`src/rtl/alu_pkg.sv`:
```
// Shared types and constants for the ALU sequencing front-end.
package alu_pkg;

  localparam int WIDTH     = 16;
  localparam int MUL_ITERS = 16;
  localparam int CNT_W     = 5;

  localparam int FLAG_V = 2;
  localparam int FLAG_N = 1;
  localparam int FLAG_Z = 0;

  typedef enum logic [1:0] {
    ALU_ADD = 2'b00,
    ALU_SUB = 2'b01,
    ALU_AND = 2'b10,
    ALU_NOT = 2'b11
  } alu_op_t;

  typedef enum logic [2:0] {
    REQ_ADD  = 3'b000,
    REQ_SUB  = 3'b001,
    REQ_AND  = 3'b010,
    REQ_NOT  = 3'b011,
    REQ_CMP  = 3'b100,
    REQ_MUL  = 3'b101,
    REQ_RSV6 = 3'b110,
    REQ_RSV7 = 3'b111
  } req_op_t;

  typedef enum logic [2:0] {
    COND_AL = 3'b000,
    COND_EQ = 3'b001,
    COND_NE = 3'b010,
    COND_LT = 3'b011,
    COND_GE = 3'b100,
    COND_MI = 3'b101,
    COND_VS = 3'b110,
    COND_NV = 3'b111
  } cond_t;

  typedef enum logic [1:0] {
    ST_IDLE = 2'b00,
    ST_MUL  = 2'b01,
    ST_RESP = 2'b10
  } ctrl_state_t;

  // CMP is a SUB whose result is only interesting for its flags.
  function automatic alu_op_t map_op(input req_op_t op);
    case (op)
      REQ_SUB, REQ_CMP: return ALU_SUB;
      REQ_AND:          return ALU_AND;
      REQ_NOT:          return ALU_NOT;
      default:          return ALU_ADD;
    endcase
  endfunction

endpackage

```
`src/rtl/alu_cond_eval.sv`:
```
// Branch condition evaluation from the committed {V,N,Z} flags.
module alu_cond_eval
  import alu_pkg::*;
(
  input  logic [2:0] flags,
  input  logic [2:0] cond,
  output logic       cond_true
);

  logic v, n, z;

  assign v = flags[FLAG_V];
  assign n = flags[FLAG_N];
  assign z = flags[FLAG_Z];

  always_comb begin
    cond_true = 1'b0;
    case (cond_t'(cond))
      COND_AL: cond_true = 1'b1;
      COND_EQ: cond_true = z;
      COND_NE: cond_true = ~z;
      COND_LT: cond_true = n ^ v;
      COND_GE: cond_true = ~(n ^ v);
      COND_MI: cond_true = n;
      COND_VS: cond_true = v;
      default: cond_true = 1'b0;
    endcase
  end

endmodule

```
`src/rtl/alu_ctrl.sv`:
```
// Request/response sequencer around the 4-op ALU: flags register, CMP,
// and a 16-iteration shift-add unsigned MUL that reuses the ALU adder.
module alu_ctrl
  import alu_pkg::*;
(
  input  logic             clk,
  input  logic             rst,
  input  logic             req_valid,
  output logic             req_ready,
  input  logic [2:0]       req_op,
  input  logic [WIDTH-1:0] req_a,
  input  logic [WIDTH-1:0] req_b,
  input  logic             req_setflags,
  output logic             rsp_valid,
  input  logic             rsp_ready,
  output logic [WIDTH-1:0] rsp_result,
  output logic [2:0]       rsp_flags,
  output logic [WIDTH-1:0] alu_a,
  output logic [WIDTH-1:0] alu_b,
  output logic [1:0]       alu_op,
  input  logic [WIDTH-1:0] alu_out,
  input  logic [2:0]       alu_status,
  output logic [2:0]       flags,
  input  logic [2:0]       cond,
  output logic             cond_true
);

  ctrl_state_t      state_q, state_d;
  logic [WIDTH-1:0] acc_q, acc_d;
  logic [WIDTH-1:0] mcand_q, mcand_d;
  logic [WIDTH-1:0] mplier_q, mplier_d;
  logic [CNT_W-1:0] cnt_q, cnt_d;
  logic             setf_q, setf_d;
  logic [WIDTH-1:0] rsp_result_q, rsp_result_d;
  logic [2:0]       rsp_flags_q, rsp_flags_d;
  logic [2:0]       flags_q, flags_d;
  logic [2:0]       mul_flags;
  alu_op_t          alu_op_e;
  req_op_t          op;

  assign op = req_op_t'(req_op);

  always_comb begin
    state_d      = state_q;
    acc_d        = acc_q;
    mcand_d      = mcand_q;
    mplier_d     = mplier_q;
    cnt_d        = cnt_q;
    setf_d       = setf_q;
    rsp_result_d = rsp_result_q;
    rsp_flags_d  = rsp_flags_q;
    flags_d      = flags_q;
    mul_flags    = 3'b000;
    req_ready    = 1'b0;
    alu_a        = '0;
    alu_b        = '0;
    alu_op_e     = ALU_ADD;

    case (state_q)
      ST_IDLE: begin
        req_ready = 1'b1;
        alu_a     = req_a;
        alu_b     = req_b;
        alu_op_e  = map_op(op);
        if (req_valid) begin
          case (op)
            REQ_MUL: begin
              mcand_d  = req_a;
              mplier_d = req_b;
              acc_d    = '0;
              cnt_d    = '0;
              setf_d   = req_setflags;
              state_d  = ST_MUL;
            end
            REQ_RSV6, REQ_RSV7: begin
              rsp_result_d = '0;
              rsp_flags_d  = 3'b000;
              state_d      = ST_RESP;
            end
            default: begin
              rsp_result_d = alu_out;
              rsp_flags_d  = alu_status;
              if (req_setflags || op == REQ_CMP) flags_d = alu_status;
              state_d = ST_RESP;
            end
          endcase
        end
      end

      ST_MUL: begin
        alu_a    = acc_q;
        alu_b    = mplier_q[0] ? mcand_q : '0;
        acc_d    = alu_out;
        mcand_d  = mcand_q << 1;
        mplier_d = mplier_q >> 1;
        cnt_d    = cnt_q + 1'b1;
        // The adder's overflow means nothing for a truncated product.
        mul_flags = {1'b0, alu_out[WIDTH-1], alu_out == '0};
        if (cnt_q == CNT_W'(MUL_ITERS - 1)) begin
          rsp_result_d = alu_out;
          rsp_flags_d  = mul_flags;
          if (setf_q) flags_d = mul_flags;
          state_d = ST_RESP;
        end
      end

      ST_RESP: begin
        if (rsp_ready) state_d = ST_IDLE;
      end

      default: state_d = ST_IDLE;
    endcase
  end

  always_ff @(posedge clk or posedge rst) begin
    if (rst) begin
      state_q      <= ST_IDLE;
      acc_q        <= '0;
      mcand_q      <= '0;
      mplier_q     <= '0;
      cnt_q        <= '0;
      setf_q       <= 1'b0;
      rsp_result_q <= '0;
      rsp_flags_q  <= 3'b000;
      flags_q      <= 3'b000;
    end else begin
      state_q      <= state_d;
      acc_q        <= acc_d;
      mcand_q      <= mcand_d;
      mplier_q     <= mplier_d;
      cnt_q        <= cnt_d;
      setf_q       <= setf_d;
      rsp_result_q <= rsp_result_d;
      rsp_flags_q  <= rsp_flags_d;
      flags_q      <= flags_d;
    end
  end

  assign rsp_valid  = (state_q == ST_RESP);
  assign rsp_result = rsp_result_q;
  assign rsp_flags  = rsp_flags_q;
  assign flags      = flags_q;
  assign alu_op     = alu_op_e;

  alu_cond_eval u_cond (
    .flags     (flags_q),
    .cond      (cond),
    .cond_true (cond_true)
  );

endmodule

```
`config.mk`:
```
export PLATFORM = asap7
export DESIGN_NAME = alu_ctrl
export DESIGN_NICKNAME = d
export VERILOG_FILES = /design/src/rtl/alu_pkg.sv /design/src/rtl/alu_cond_eval.sv /design/src/rtl/alu_ctrl.sv
export SDC_FILE = /design/constraint.sdc
export NUM_CORES = 1
export LEC_CHECK = 0
export ABC_AREA = 1
export BUFFER_PORTS_ARGS = -buffer_cell BUFx2_ASAP7_75t_R
export CAP_MARGIN = 40
export CELL_PAD_IN_SITES_DETAIL_PLACEMENT = 2
export CELL_PAD_IN_SITES_GLOBAL_PLACEMENT = 2
export CORE_UTILIZATION = 38
export CORNER = BC
export DETAILED_ROUTE_END_ITERATION = 10
export PLACE_DENSITY_LB_ADDON = 0.1
export SLEW_MARGIN = 25
export SYNTH_ARGS = -nofsm -noshare
export SYNTH_HDL_FRONTEND = slang
export SYNTH_SLANG_ARGS = --single-unit
```
`constraint.sdc`:
```
# times in ps, capacitances in fF
create_clock -name clk -period 410 [get_ports clk]
set_input_delay 82 -clock clk [delete_from_list [all_inputs] [get_ports clk]]
set_output_delay 82 -clock clk [all_outputs]
set_load 10 [all_outputs]
```
Word-level counts from Yosys, hierarchy flattened --
Cells that the tools add are included.
Word-level totals: flip-flop bits (word level) 78, word-level logic and storage cells 88
Cells by class: add/subtract/negate cells 1, eq/ne operators 24, multiplexer cells 38, bitwise operators 3, reductions and logical operators 13
Operator list (count):
- 16-bit one-hot mux with 2 select lines | 7
- 16-bit 2-to-1 mux | 9
- 3-bit == test (second input constant) | 7
- 3-bit 2-to-1 mux | 7
- 3-bit one-hot mux with 2 select lines | 3
- 16-bit zero test | 1
- 3-bit by 2-bit == test with 1-bit output (second input constant) | 4
- 2-bit != test (second input constant) | 6
- 2-bit one-hot mux with 3 select lines | 2
- 2-bit 2-to-1 mux | 5
- 5-bit 2-to-1 mux | 2
- 5-bit one-hot mux with 2 select lines | 1
- 3-bit AND reduction | 3
- 1-bit one-hot mux with 7 select lines | 1
- 3-bit by 1-bit == test with 1-bit output (second input constant) | 2
- 6-bit AND reduction | 1
- 5-bit by 1-bit adder with 5-bit output (second input constant) | 1
- 5-bit by 4-bit == test with 1-bit output (second input constant) | 1
- 2-bit by 1-bit != test with 1-bit output (second input constant) | 2
- 4-bit AND reduction | 1
- 2-bit OR reduction | 2
- 3-bit zero test | 1
- 3-bit OR reduction | 1
- 2-bit by 1-bit == test with 1-bit output (second input constant) | 1
- other kinds (7) | 8

Depth between registers and ports, before layout --
Gate-level depths: netlist of run 1.
word-level depth 6, depth in mapped cells 9, mapped depth without buffers 8

Modules after synthesis --
Synthesis of run 1 repeated with hierarchy kept, for this count alone.
Unflattened totals: cells, all modules 494, area total of the unflattened synthesis 67.374 µm²
By module, submodules not included:
- alu_ctrl | times used 1, cells each 473, area an instance 65.450 µm²
- alu_cond_eval | times used 1, cells each 21, area an instance 1.925 µm²

Worst setup path after synthesis of run 1 --
No wires, ideal clock.
path type reg2out, start point register state_q[0], end point output port alu_b[13], arrival 190.8 ps, required time 328.0 ps, slack 137.2 ps, cell stages (with the launch flop) 7, path buffers 2, cells stage by stage DFFASRHQNx1 -> INVx2 -> NAND2x1 -> BUFx3 -> BUFx3 -> NOR2x1 -> AO32x1
Between the ends: word-level cells in the longest chain between the ends 2, elaborated cells between the ends (all ways) 3
RTL lines:
- start, declared | RTL line alu_ctrl.sv:28 | ctrl_state_t state_q, state_d;
- start signal, assigned | RTL line alu_ctrl.sv:127 | state_q <= state_d;
- 2-bit by 1-bit == test with 1-bit output or 2-bit zero test (tied branches) | RTL line alu_ctrl.sv:59 | case (state_q)
- 16-bit one-hot mux with 2 select lines (*) | RTL line alu_ctrl.sv:59
- end, declared | RTL line alu_ctrl.sv:19 | output logic [WIDTH-1:0] alu_b,
Mark *: on every way between the ends. The rest lies on a longest branch, timed or not.

Worst setup path after layout of run 1 --
start point register state_q[0], end point output port alu_a[5]
Between the ends: word-level cells in the longest chain between the ends 2, elaborated cells between the ends (all ways) 3
RTL lines:
- 2-bit by 1-bit == test with 1-bit output or 2-bit zero test (tied branches) | RTL line alu_ctrl.sv:59
- 16-bit one-hot mux with 2 select lines (*) | RTL line alu_ctrl.sv:59
- end, declared | RTL line alu_ctrl.sv:18 | output logic [WIDTH-1:0] alu_a,
Marks and branches as above.

==> reports/metrics.cfg, run 1 <==
[layout]
syn_to_final_growth_pct=21.7
layout-drive-gt1-share_pct=26.9
antenna_cells=0
nets=730
fin_cells=768

[floorplan]
die_h_um=15.2
rows=48
die_x_um=15.2
io_pins=121
die-area_um2=232
initial_core_util_pct=39.0
core_um2=171

[logic_synthesis]
yosys.area_share.simple_pct=19.3
yosys.area_share.xor_xnor_pct=0.962
syn_area_um2=66.7
synth_compound_area_share_pct=26.5
synth.most_common_cell=NOR2x1
synth_top_area_share_pct=44.4
synth_comb_area_leader=compound AO/OA/AOI/OAI gates
synth_fa_ha_area_share_pct=0
yosysTopAreaCell=DFFASRHQNx1
syn_inst=484
synth.area.top_cells=DFFASRHQNx1 44%, NOR2x1 10%, AO21x1 9.6%
ys.flop_type=DFFASRHQNx1
synthArstFlopShare_pct=100
seq_area_frac_synth_pct=44.4
synth_seq_cells=78
ys_types=26
synth.avg_cell_area_um2=0.138
ys_warn_count=1
yosys-top-cells-count=79 x NOR2x1, 78 x DFFASRHQNx1, 73 x AO21x1, 57 x INVx1, 50 x NAND2x1

[clocking]
cts_tree=done
hold_buffers=0
clock_latency_ps=47
clk_pin_slew_ps=17
cts_root_buf=BUFx4
cts_resized=0
htree_levels=3
clkSinkCount=78
cts_buffer_depth=2
cts_setup_buffers=0
cts_made_buffers=9

[timing]
slew_headroom_pct=45.8
rsz0062_at_grt=no
clock-skew-final_ps=2.80
fmax_ghz=2.89
period_needed_ps=346
hold_viol_final=0
setup_ws_ps=64.0
worstMarginPinSlew_ps=173
holdWs_ps=42.4
post-route-period-util_pct=84.4
drv_slew=0
finalSetupTns_ps=0
setup_viol=0

[detailed_routing]
vias=5088
maxUsedRoutingLayer=M5
m3WireLength_um=801
route.detailed.drc=0
firstDrtPassIters=4
post_drt_wl_per_cell_um=2.28
via_per_inst=6.63
wl_mm=1.75
drt-initial-drc-count=254
routedLengthm2_um=704
drtAntennaViolNets=0
dr_wl_m4_um=151

[global_routing]
grt_use_total_pct=9.31
first_global_vias=5065
grt_overflow=0
grt_max_degree=65
grt_pass1_wl_mm=2.67

[worst_setup_path]
crit_chain=INVx2, NAND2x2, INVx1, BUFx3, AO22x1, BUFx2
worstSetupPathType=reg2out
cp_slowest_cell=DFFASRHQNx1
crit_fanout=38
crit_path_end_kind=primary output
worstPathArrival_ps=264
cpPeakStageDelay_ps=47
cp.required_ps=328
cp-start-kind=register

[placement]
dp_hpwl_mm=1.34
place_ws_ps=114
gp_congestion=0.573
dp_cells=753
io_buffers=120

[pwr]
power_density_nw_per_um2=21000
ir_drop_v=0.00392
total_power_w=0.00170
power.leakage_nw=35.1

[run_status]
outcome=finished, final reports clean

[run]
cap_violations=0

[min_path]
hp-class=reg2reg

[cell usage in the layout (no fill, tap or decap), drive strengths merged]
master	synthesis	layout
NAND3	2	2
XNOR2	2	2
AND3	5	5
AO32	16	16
AND2	5	5
XOR2	2	2
DFFASRHQN	78	78
OR2	2	2
NOR2	79	79
BUF	32	143
OR4	2	2
OAI21	28	28
OAI22	1	1
NAND2	50	50
INV	61	61
AOI21	7	7
OA21	2	2
TIEHI	1	78
AO22	36	36
AO21	73	73
[cell families after synthesis]
group / count (synthesis)
compound gates: 163
buf+inv: 93
simple gates: 145
xor+xnor: 4
other cells: 1
flops: 78
[layer usage]
metal  GRT usage (%)  up-vias
M7                 0        -
M6                 0        0
M5              3.79        0
M4              3.13       80
M3              17.5      267
M2              21.4     2848
M1                 -     1893
[worst max-delay path, delay by kind of cell (launching register included)]
family / cells / cell delay, ps
AOI/OAI and AO/OA: 1 / 33
buffers and inverters: 4 / 84
DFF: 1 / 47
and+or+nand+nor: 1 / 36
[state kept, by name (all words and copies together), names as in the netlist]
register	flops
mcand_q	16
setf_q	1
state_q	2
mplier_q	16
flags	3
rsp_result	16
cnt_q	5
acc_q	16
rsp_flags	3
[where the power goes]
group / switching, W / internal, W / leakage, nW
logic: 0.000664 / 0.000317 / 25.1
clock network: 0.0000959 / 0.000102 / 1.38
registers: 0.0000788 / 0.000445 / 8.62
[through the flow]
| step | util, % | area, um^2 |
|---|---|---|
| 2_1_floorplan | - | 70.0 |
| 3_3_place_gp | 46.5 | 79.4 |
| 6_report | 47.5 | 81.2 |
| 5_1_grt | 47.5 | 81.2 |
| 4_1_cts | 47.5 | 81.2 |
| 3_5_place_dp | 46.5 | 79.4 |
[path summary, 6_finish.rpt]
kind / end / from / cells after the start / slack [ps]
worst max-delay path: alu_a[5] / state_q[0] / 6 / 64
worst min-delay path: rsp_flags[1] / rsp_flags[1] / 1 / 42
worst max register to register: cnt_q[1] / state_q[1] / 8 / 89
worst min register to register: rsp_flags[1] / rsp_flags[1] / 1 / 42
max in group asynchronous: cnt_q[2] / rst / 3 / 254
min in group asynchronous: mcand_q[15] / rst / 2 / 72
[final cells by class]
type                            instances  area [um^2]
Fill cell                            1168         89.6
Multi-Input combinational cell        312         31.2
Sequential cell                        78         29.6
Timing Repair Buffer                  128         9.62
Tie cell                               78         3.41
Tap cell                               96         2.80
Inverter                               61         2.74
Clock buffer                           15         1.76
Note: power is estimated with default switching activity, not from simulation.
==> inputs of run 2 (changes only) <==
ABC_AREA = 0   (was 1)
CORE_UTILIZATION = 36   (was 38)
clock period = 320 ps   (was 410 ps; I/O delays follow)
==> reports/metrics.cfg, run 2 <==
[run]
cap_violations=0  ; unchanged

[detailed_routing]
wl_mm=1.68  ; was 1.75 mm
vias=5136  ; was 5088
drt-initial-drc-count=169  ; was 254
firstDrtPassIters=4  ; unchanged
via_per_inst=7.00  ; was 6.63
drtAntennaViolNets=0  ; unchanged
post_drt_wl_per_cell_um=2.28  ; about the same
route.detailed.drc=0  ; unchanged

[layout]
layout_commonest_cell=BUFx2  ; unchanged
final_util_pct=45.2  ; was 47.5%
nets=694  ; was 730
layout-drive-gt1-share_pct=34.7  ; was 26.9%
antenna_cells=0  ; unchanged
syn_to_final_growth_pct=24.3  ; was 21.7%
postLayoutCellArea_um2=79.5  ; was 81.2 um^2
final_cell_mix=122 x BUFx2, 78 x DFFASRHQNx1, 78 x TIEHIx1, 65 x INVx1, 62 x AOI21x1  ; was 122 x BUFx2, 79 x NOR2x1, 78 x DFFASRHQNx1, 78 x TIEHIx1, 73 x AO21x1

[worst_setup_path]
cpPeakStageDelay_ps=44  ; was 47 ps
cp-start-kind=register  ; unchanged
path_delay_family=buffers and inverters  ; unchanged
crit_path_end_kind=primary output  ; unchanged
cp.buffers_inverters=3  ; was 4
crit_fanout=35  ; was 38
cp.required_ps=256  ; was 328 ps
cp_slowest_cell=DFFASRHQNx1  ; unchanged
crit_chain=INVx1, BUFx3, NAND2x1, OA211x2, BUFx2  ; was INVx2, NAND2x2, INVx1, BUFx3, AO22x1, BUFx2
worstSetupPathType=reg2out  ; unchanged
worstPathArrival_ps=224  ; was 264 ps

[clocking]
hold_buffers=0  ; unchanged
cts_made_buffers=9  ; unchanged
clkSinkCount=78  ; unchanged
htree_levels=3  ; unchanged
cts_resized=0  ; unchanged
cts_root_buf=BUFx4  ; unchanged
clock_latency_ps=47  ; about the same
cts_setup_buffers=0  ; unchanged
cts_tree=done  ; unchanged
cts_buffer_depth=2  ; unchanged
clk_pin_slew_ps=18  ; was 17 ps

[pwr]
power.leakage_nw=37.9  ; was 35.1 nW
power_density_nw_per_um2=27800  ; was 21000 nW/um^2
total_power_w=0.00221  ; was 0.00170 W
ir_drop_v=0.00498  ; was 0.00392 V

[logic_synthesis]
seq_area_frac_synth_pct=46.2  ; was 44.4%
yosys.area_share.xor_xnor_pct=0  ; was 0.962%
synthArstFlopShare_pct=100  ; unchanged
synth_seq_cells=78  ; unchanged
synth.area.top_cells=DFFASRHQNx1 46%, AOI21x1 11%, OA211x2 8.6%  ; was DFFASRHQNx1 44%, NOR2x1 10%, AO21x1 9.6%
synth.avg_cell_area_um2=0.144  ; was 0.138 um^2
yosysTopAreaCell=DFFASRHQNx1  ; unchanged
synth_top_area_share_pct=46.2  ; was 44.4%
yosys.area_share.simple_pct=12.4  ; was 19.3%
ys.flop_type=DFFASRHQNx1  ; unchanged
synth_fa_ha_area_share_pct=0  ; unchanged
synth_compound_area_share_pct=32.2  ; was 26.5%
syn_inst=444  ; was 484
ys_types=31  ; was 26
ys_warn_count=1  ; unchanged
synth_comb_area_leader=compound AO/OA/AOI/OAI gates  ; unchanged
synth.most_common_cell=DFFASRHQNx1  ; was NOR2x1
syn_area_um2=63.9  ; was 66.7 um^2
yosys-top-cells-count=78 x DFFASRHQNx1, 66 x INVx1, 62 x AOI21x1, 57 x NAND2x1, 47 x OA211x2  ; was 79 x NOR2x1, 78 x DFFASRHQNx1, 73 x AO21x1, 57 x INVx1, 50 x NAND2x1

[floorplan]
io_pins=121  ; unchanged
core_um2=176  ; was 171 um^2
initial_core_util_pct=36.4  ; was 39.0%
die-area_um2=235  ; was 232 um^2
die_h_um=15.3  ; was 15.2 um
die_x_um=15.3  ; was 15.2 um
rows=49  ; was 48

[timing]
worstMarginPinSlew_ps=136  ; was 173 ps
drv_slew=0  ; unchanged
clock-skew-final_ps=2.41  ; was 2.80 ps
hold_viol_final=0  ; unchanged
slew_headroom_pct=57.4  ; was 45.8%
setup_viol=0  ; unchanged
post-route-period-util_pct=89.9
finalSetupTns_ps=0  ; unchanged
rsz0062_at_grt=no  ; unchanged
fmax_ghz=3.48
holdWs_ps=30.0  ; was 42.4 ps
period_needed_ps=288

[global_routing]
grt_pass1_wl_mm=2.61  ; was 2.67 mm
grt_overflow=0  ; unchanged
first_global_vias=5101  ; was 5065
grt_max_degree=48  ; was 65
grt_use_total_pct=8.88  ; was 9.31%

[min_path]
hp-class=in2reg  ; was reg2reg

[placement]
post_dp_cell_area_um2=77.7  ; was 79.4 um^2
gp_congestion=0.555  ; was 0.573
io_buffers=120  ; unchanged
dp_hpwl_mm=1.29  ; was 1.34 mm

[run_status]
outcome=finished, final reports clean  ; unchanged

-- run 2: where the power goes --
part	total (W)	internal (W)	switching [W]
combinational	0.00118	0.000392	0.000791
sequential	0.000773	0.000617	0.000157
clock	0.000251	0.000121	0.000130
total	0.00221	0.00113	0.00108
-- run 2: metal layers --
layer  part of all wire (%)  wire length [um]  GRT usage (%)
M3                       50               835           18.2
M2                       38               633           19.2
M4                      7.8               130           2.81
M6                        0                 0              0
M7                        0                 0              0
M5                      4.5                76           3.11
-- run 2: worst paths after layout --
check,slack (ps),endpoint,cells past startpoint,start
min in group asynchronous,37,mplier_q[12],2,rst
max in group asynchronous,213,acc_q[2],3,rst
max reg2reg,64,rsp_result[11],7,state_q[0]
max,32,alu_a[4],5,state_q[0]
min,30,mplier_q[15],2,req_b[15]
min reg2reg,39,mplier_q[8],1,mplier_q[8]
-- run 2: worst reg2reg max path: stages, from the launching register on --
cell and delay [ps]:
DFFASRHQNx1 44, INVx1 18, BUFx3 31, AND2x2 28
AO221x1 49, BUFx6f 32, AOI21x1 28, AOI21x1 13
-- run 2: cells by family after synthesis --
| family | after synthesis |
|---|---|
| and+or+nand+nor | 88 |
| AOI/OAI and AO/OA | 175 |
| buffers and inverters | 102 |
| other | 1 |
| DFF | 78 |
-- run 2: per-stage QoR --
step                      instances  setup slack (ps)
after detailed placement        718              58.8
after CTS                       733              4.30
after global routing            734              24.9
final                           734              32.4
after global placement          717              63.6
after floorplan                 521              64.5
-- run 2: layout make-up --
| cell class | instances | area, um^2 |
|---|---|---|
| Multi-Input combinational cell | 263 | 28.5 |
| Timing Repair Buffer | 136 | 10.5 |
| Inverter | 66 | 2.90 |
| Sequential cell | 78 | 29.6 |
| Tap cell | 98 | 2.86 |
| Clock buffer | 13 | 1.53 |
| Clock inverter | 2 | 0.175 |
| Fill cell | 1123 | 96.3 |
| Tie cell | 78 | 3.41 |
==> inputs of run 3 (changes only) <==
ABC_AREA = 1   (was 0)
==> reports/metrics.cfg, run 3 (synthesized netlist as in run 1, its figures left out) <==
[global_routing]
grt_pass1_wl_mm=2.77  ; was 2.61 mm
grt_max_degree=64  ; was 48
first_global_vias=5092  ; was 5101
grt_use_total_pct=9.02  ; was 8.88%
grt_overflow=0  ; unchanged

[detailed_routing]
vias=5240  ; was 5136
route.detailed.drc=0  ; unchanged
dr_wl_m4_um=151  ; was 130 um
post_drt_wl_per_cell_um=2.29  ; was 2.28 um
m3WireLength_um=817  ; was 835 um
wl_mm=1.78  ; was 1.68 mm
via_per_inst=6.74  ; was 7.00
firstDrtPassIters=4  ; unchanged
drt-initial-drc-count=193  ; was 169
routedLengthm2_um=745  ; was 633 um
drtAntennaViolNets=0  ; unchanged

[layout]
syn_to_final_growth_pct=22.5  ; was 24.3%
layout_commonest_cell=BUFx2  ; unchanged
final_cell_mix=121 x BUFx2, 79 x NOR2x1, 78 x DFFASRHQNx1, 78 x TIEHIx1, 73 x AO21x1  ; was 122 x BUFx2, 78 x DFFASRHQNx1, 78 x TIEHIx1, 65 x INVx1, 62 x AOI21x1
antenna_cells=0  ; unchanged
nets=735  ; was 694
postLayoutCellArea_um2=81.7  ; was 79.5 um^2
layout-drive-gt1-share_pct=27.6  ; was 34.7%

[floorplan]
io_pins=121  ; unchanged
initial_core_util_pct=36.4  ; about the same
die_h_um=15.6  ; was 15.3 um
die_x_um=15.6  ; was 15.3 um
die-area_um2=244  ; was 235 um^2
rows=50  ; was 49
core_um2=183  ; was 176 um^2

[worst_setup_path]
reg2reg_setup_slack_ps=56  ; was 64 ps
cp_slowest_cell=DFFASRHQNx1  ; unchanged
worstSetupPathType=reg2out  ; unchanged
cp.required_ps=256  ; about the same
crit_chain=BUFx3, NAND2x1, INVx3, AO22x1, BUFx2  ; was INVx1, BUFx3, NAND2x1, OA211x2, BUFx2
crit_fanout=27  ; was 35
crit_path_end_kind=primary output  ; unchanged
cp.buffers_inverters=3  ; unchanged
cp-start-kind=register  ; unchanged
reg2reg_depth=7  ; unchanged
cpPeakStageDelay_ps=51  ; was 44 ps
r2r-start=state_q[1]  ; was state_q[0]
path_delay_family=buffers and inverters  ; unchanged
r2r_end=mplier_q[9]  ; was rsp_result[11]
cp_num_cells=5  ; unchanged
worstPathArrival_ps=245  ; was 224 ps

[timing]
holdWs_ps=28.9  ; was 30.0 ps
slew_headroom_pct=53.4  ; was 57.4%
rsz0062_at_grt=no  ; unchanged
setup_viol=0  ; unchanged
period_needed_ps=309  ; was 288 ps
fmax_ghz=3.23  ; was 3.48 GHz
clock-skew-final_ps=2.98  ; was 2.41 ps
hold_viol_final=0  ; unchanged
worstMarginPinSlew_ps=149  ; was 136 ps
finalSetupTns_ps=0  ; unchanged
setup_ws_ps=10.7  ; was 32.4 ps
drv_slew=0  ; unchanged
post-route-period-util_pct=96.7  ; was 89.9%

[placement]
post_dp_cell_area_um2=79.7  ; was 77.7 um^2
io_buffers=120  ; unchanged
gp_congestion=0.541  ; was 0.555
dp_hpwl_mm=1.37  ; was 1.29 mm
place_ws_ps=56.0  ; was 58.8 ps

[clocking]
clkSinkCount=78  ; unchanged
clock_latency_ps=48  ; was 47 ps
hold_buffers=0  ; unchanged
cts_buffer_depth=2  ; unchanged
cts_made_buffers=9  ; unchanged
htree_levels=3  ; unchanged
cts_tree=done  ; unchanged
cts_root_buf=BUFx4  ; unchanged
clk_pin_slew_ps=18  ; about the same

[min_path]
hold_depth=2  ; unchanged
hp-class=in2reg  ; unchanged
whs_endpoint=mcand_q[0]  ; was mplier_q[15]
min-delay-start=req_a[0]  ; was req_b[15]

[run_status]
outcome=finished, final reports clean  ; unchanged

[pwr]
power.leakage_nw=35.8  ; was 37.9 nW
ir_drop_v=0.00525  ; was 0.00498 V
power_density_nw_per_um2=26600  ; was 27800 nW/um^2

[run]
cap_violations=0  ; unchanged

[run 3: metal layers]
layer  vias to the layer above  global-route usage, %  part of all wire [%]
M1                        1904                      -                     -
M2                        2967                   21.4                    42
M3                         294                   17.1                    46
M4                          75                   3.01                   8.5
M5                           0                   2.80                   3.9
M6                           0                      0                     0
M7                           -                      0                     0
[run 3: per-stage QoR]
stage,util (%),cells,total power [W]
5_1_grt,44.6,778,0.00224
2_1_floorplan,-,561,0.00176
3_5_place_dp,43.6,758,0.00194
4_1_cts,44.4,774,0.00217
3_3_place_gp,43.6,758,0.00193
6_report,44.6,778,0.00217
[run 3: worst max path at each step]
stage | end | startpoint
floorplan | alu_b[13] | state_q[0]
global placement | alu_b[0] | state_q[1]
detailed placement | alu_b[0] | state_q[1]
CTS | alu_b[0] | state_q[1]
global route | alu_a[6] | state_q[1]
finish | alu_a[6] | state_q[1]
[run 3: where the power goes]
part	internal, W	leakage (nW)	switching, W
Sequential	0.000570	8.62	0.000102
Clock	0.0000945	1.17	0.000136
Combinational	0.000411	26.0	0.000855
Total	0.00108	35.8	0.00109
[run 3: layout make-up]
| cell class | instances | area (um^2) |
|---|---|---|
| Timing Repair Buffer | 133 | 10.2 |
| Clock buffer | 11 | 1.17 |
| Sequential cell | 78 | 29.6 |
| Inverter | 61 | 2.76 |
| Clock inverter | 5 | 0.408 |
| Tap cell | 100 | 2.92 |
| Tie cell | 78 | 3.41 |
| Multi-Input combinational cell | 312 | 31.2 |
| Fill cell | 1245 | 101 |
[run 3: repair_timing]
action	CTS	global route
endpoints found under the setup margin	0	16
gates resized for setup	0	2
setup buffers	0	4
hold endpoints to repair	0	0
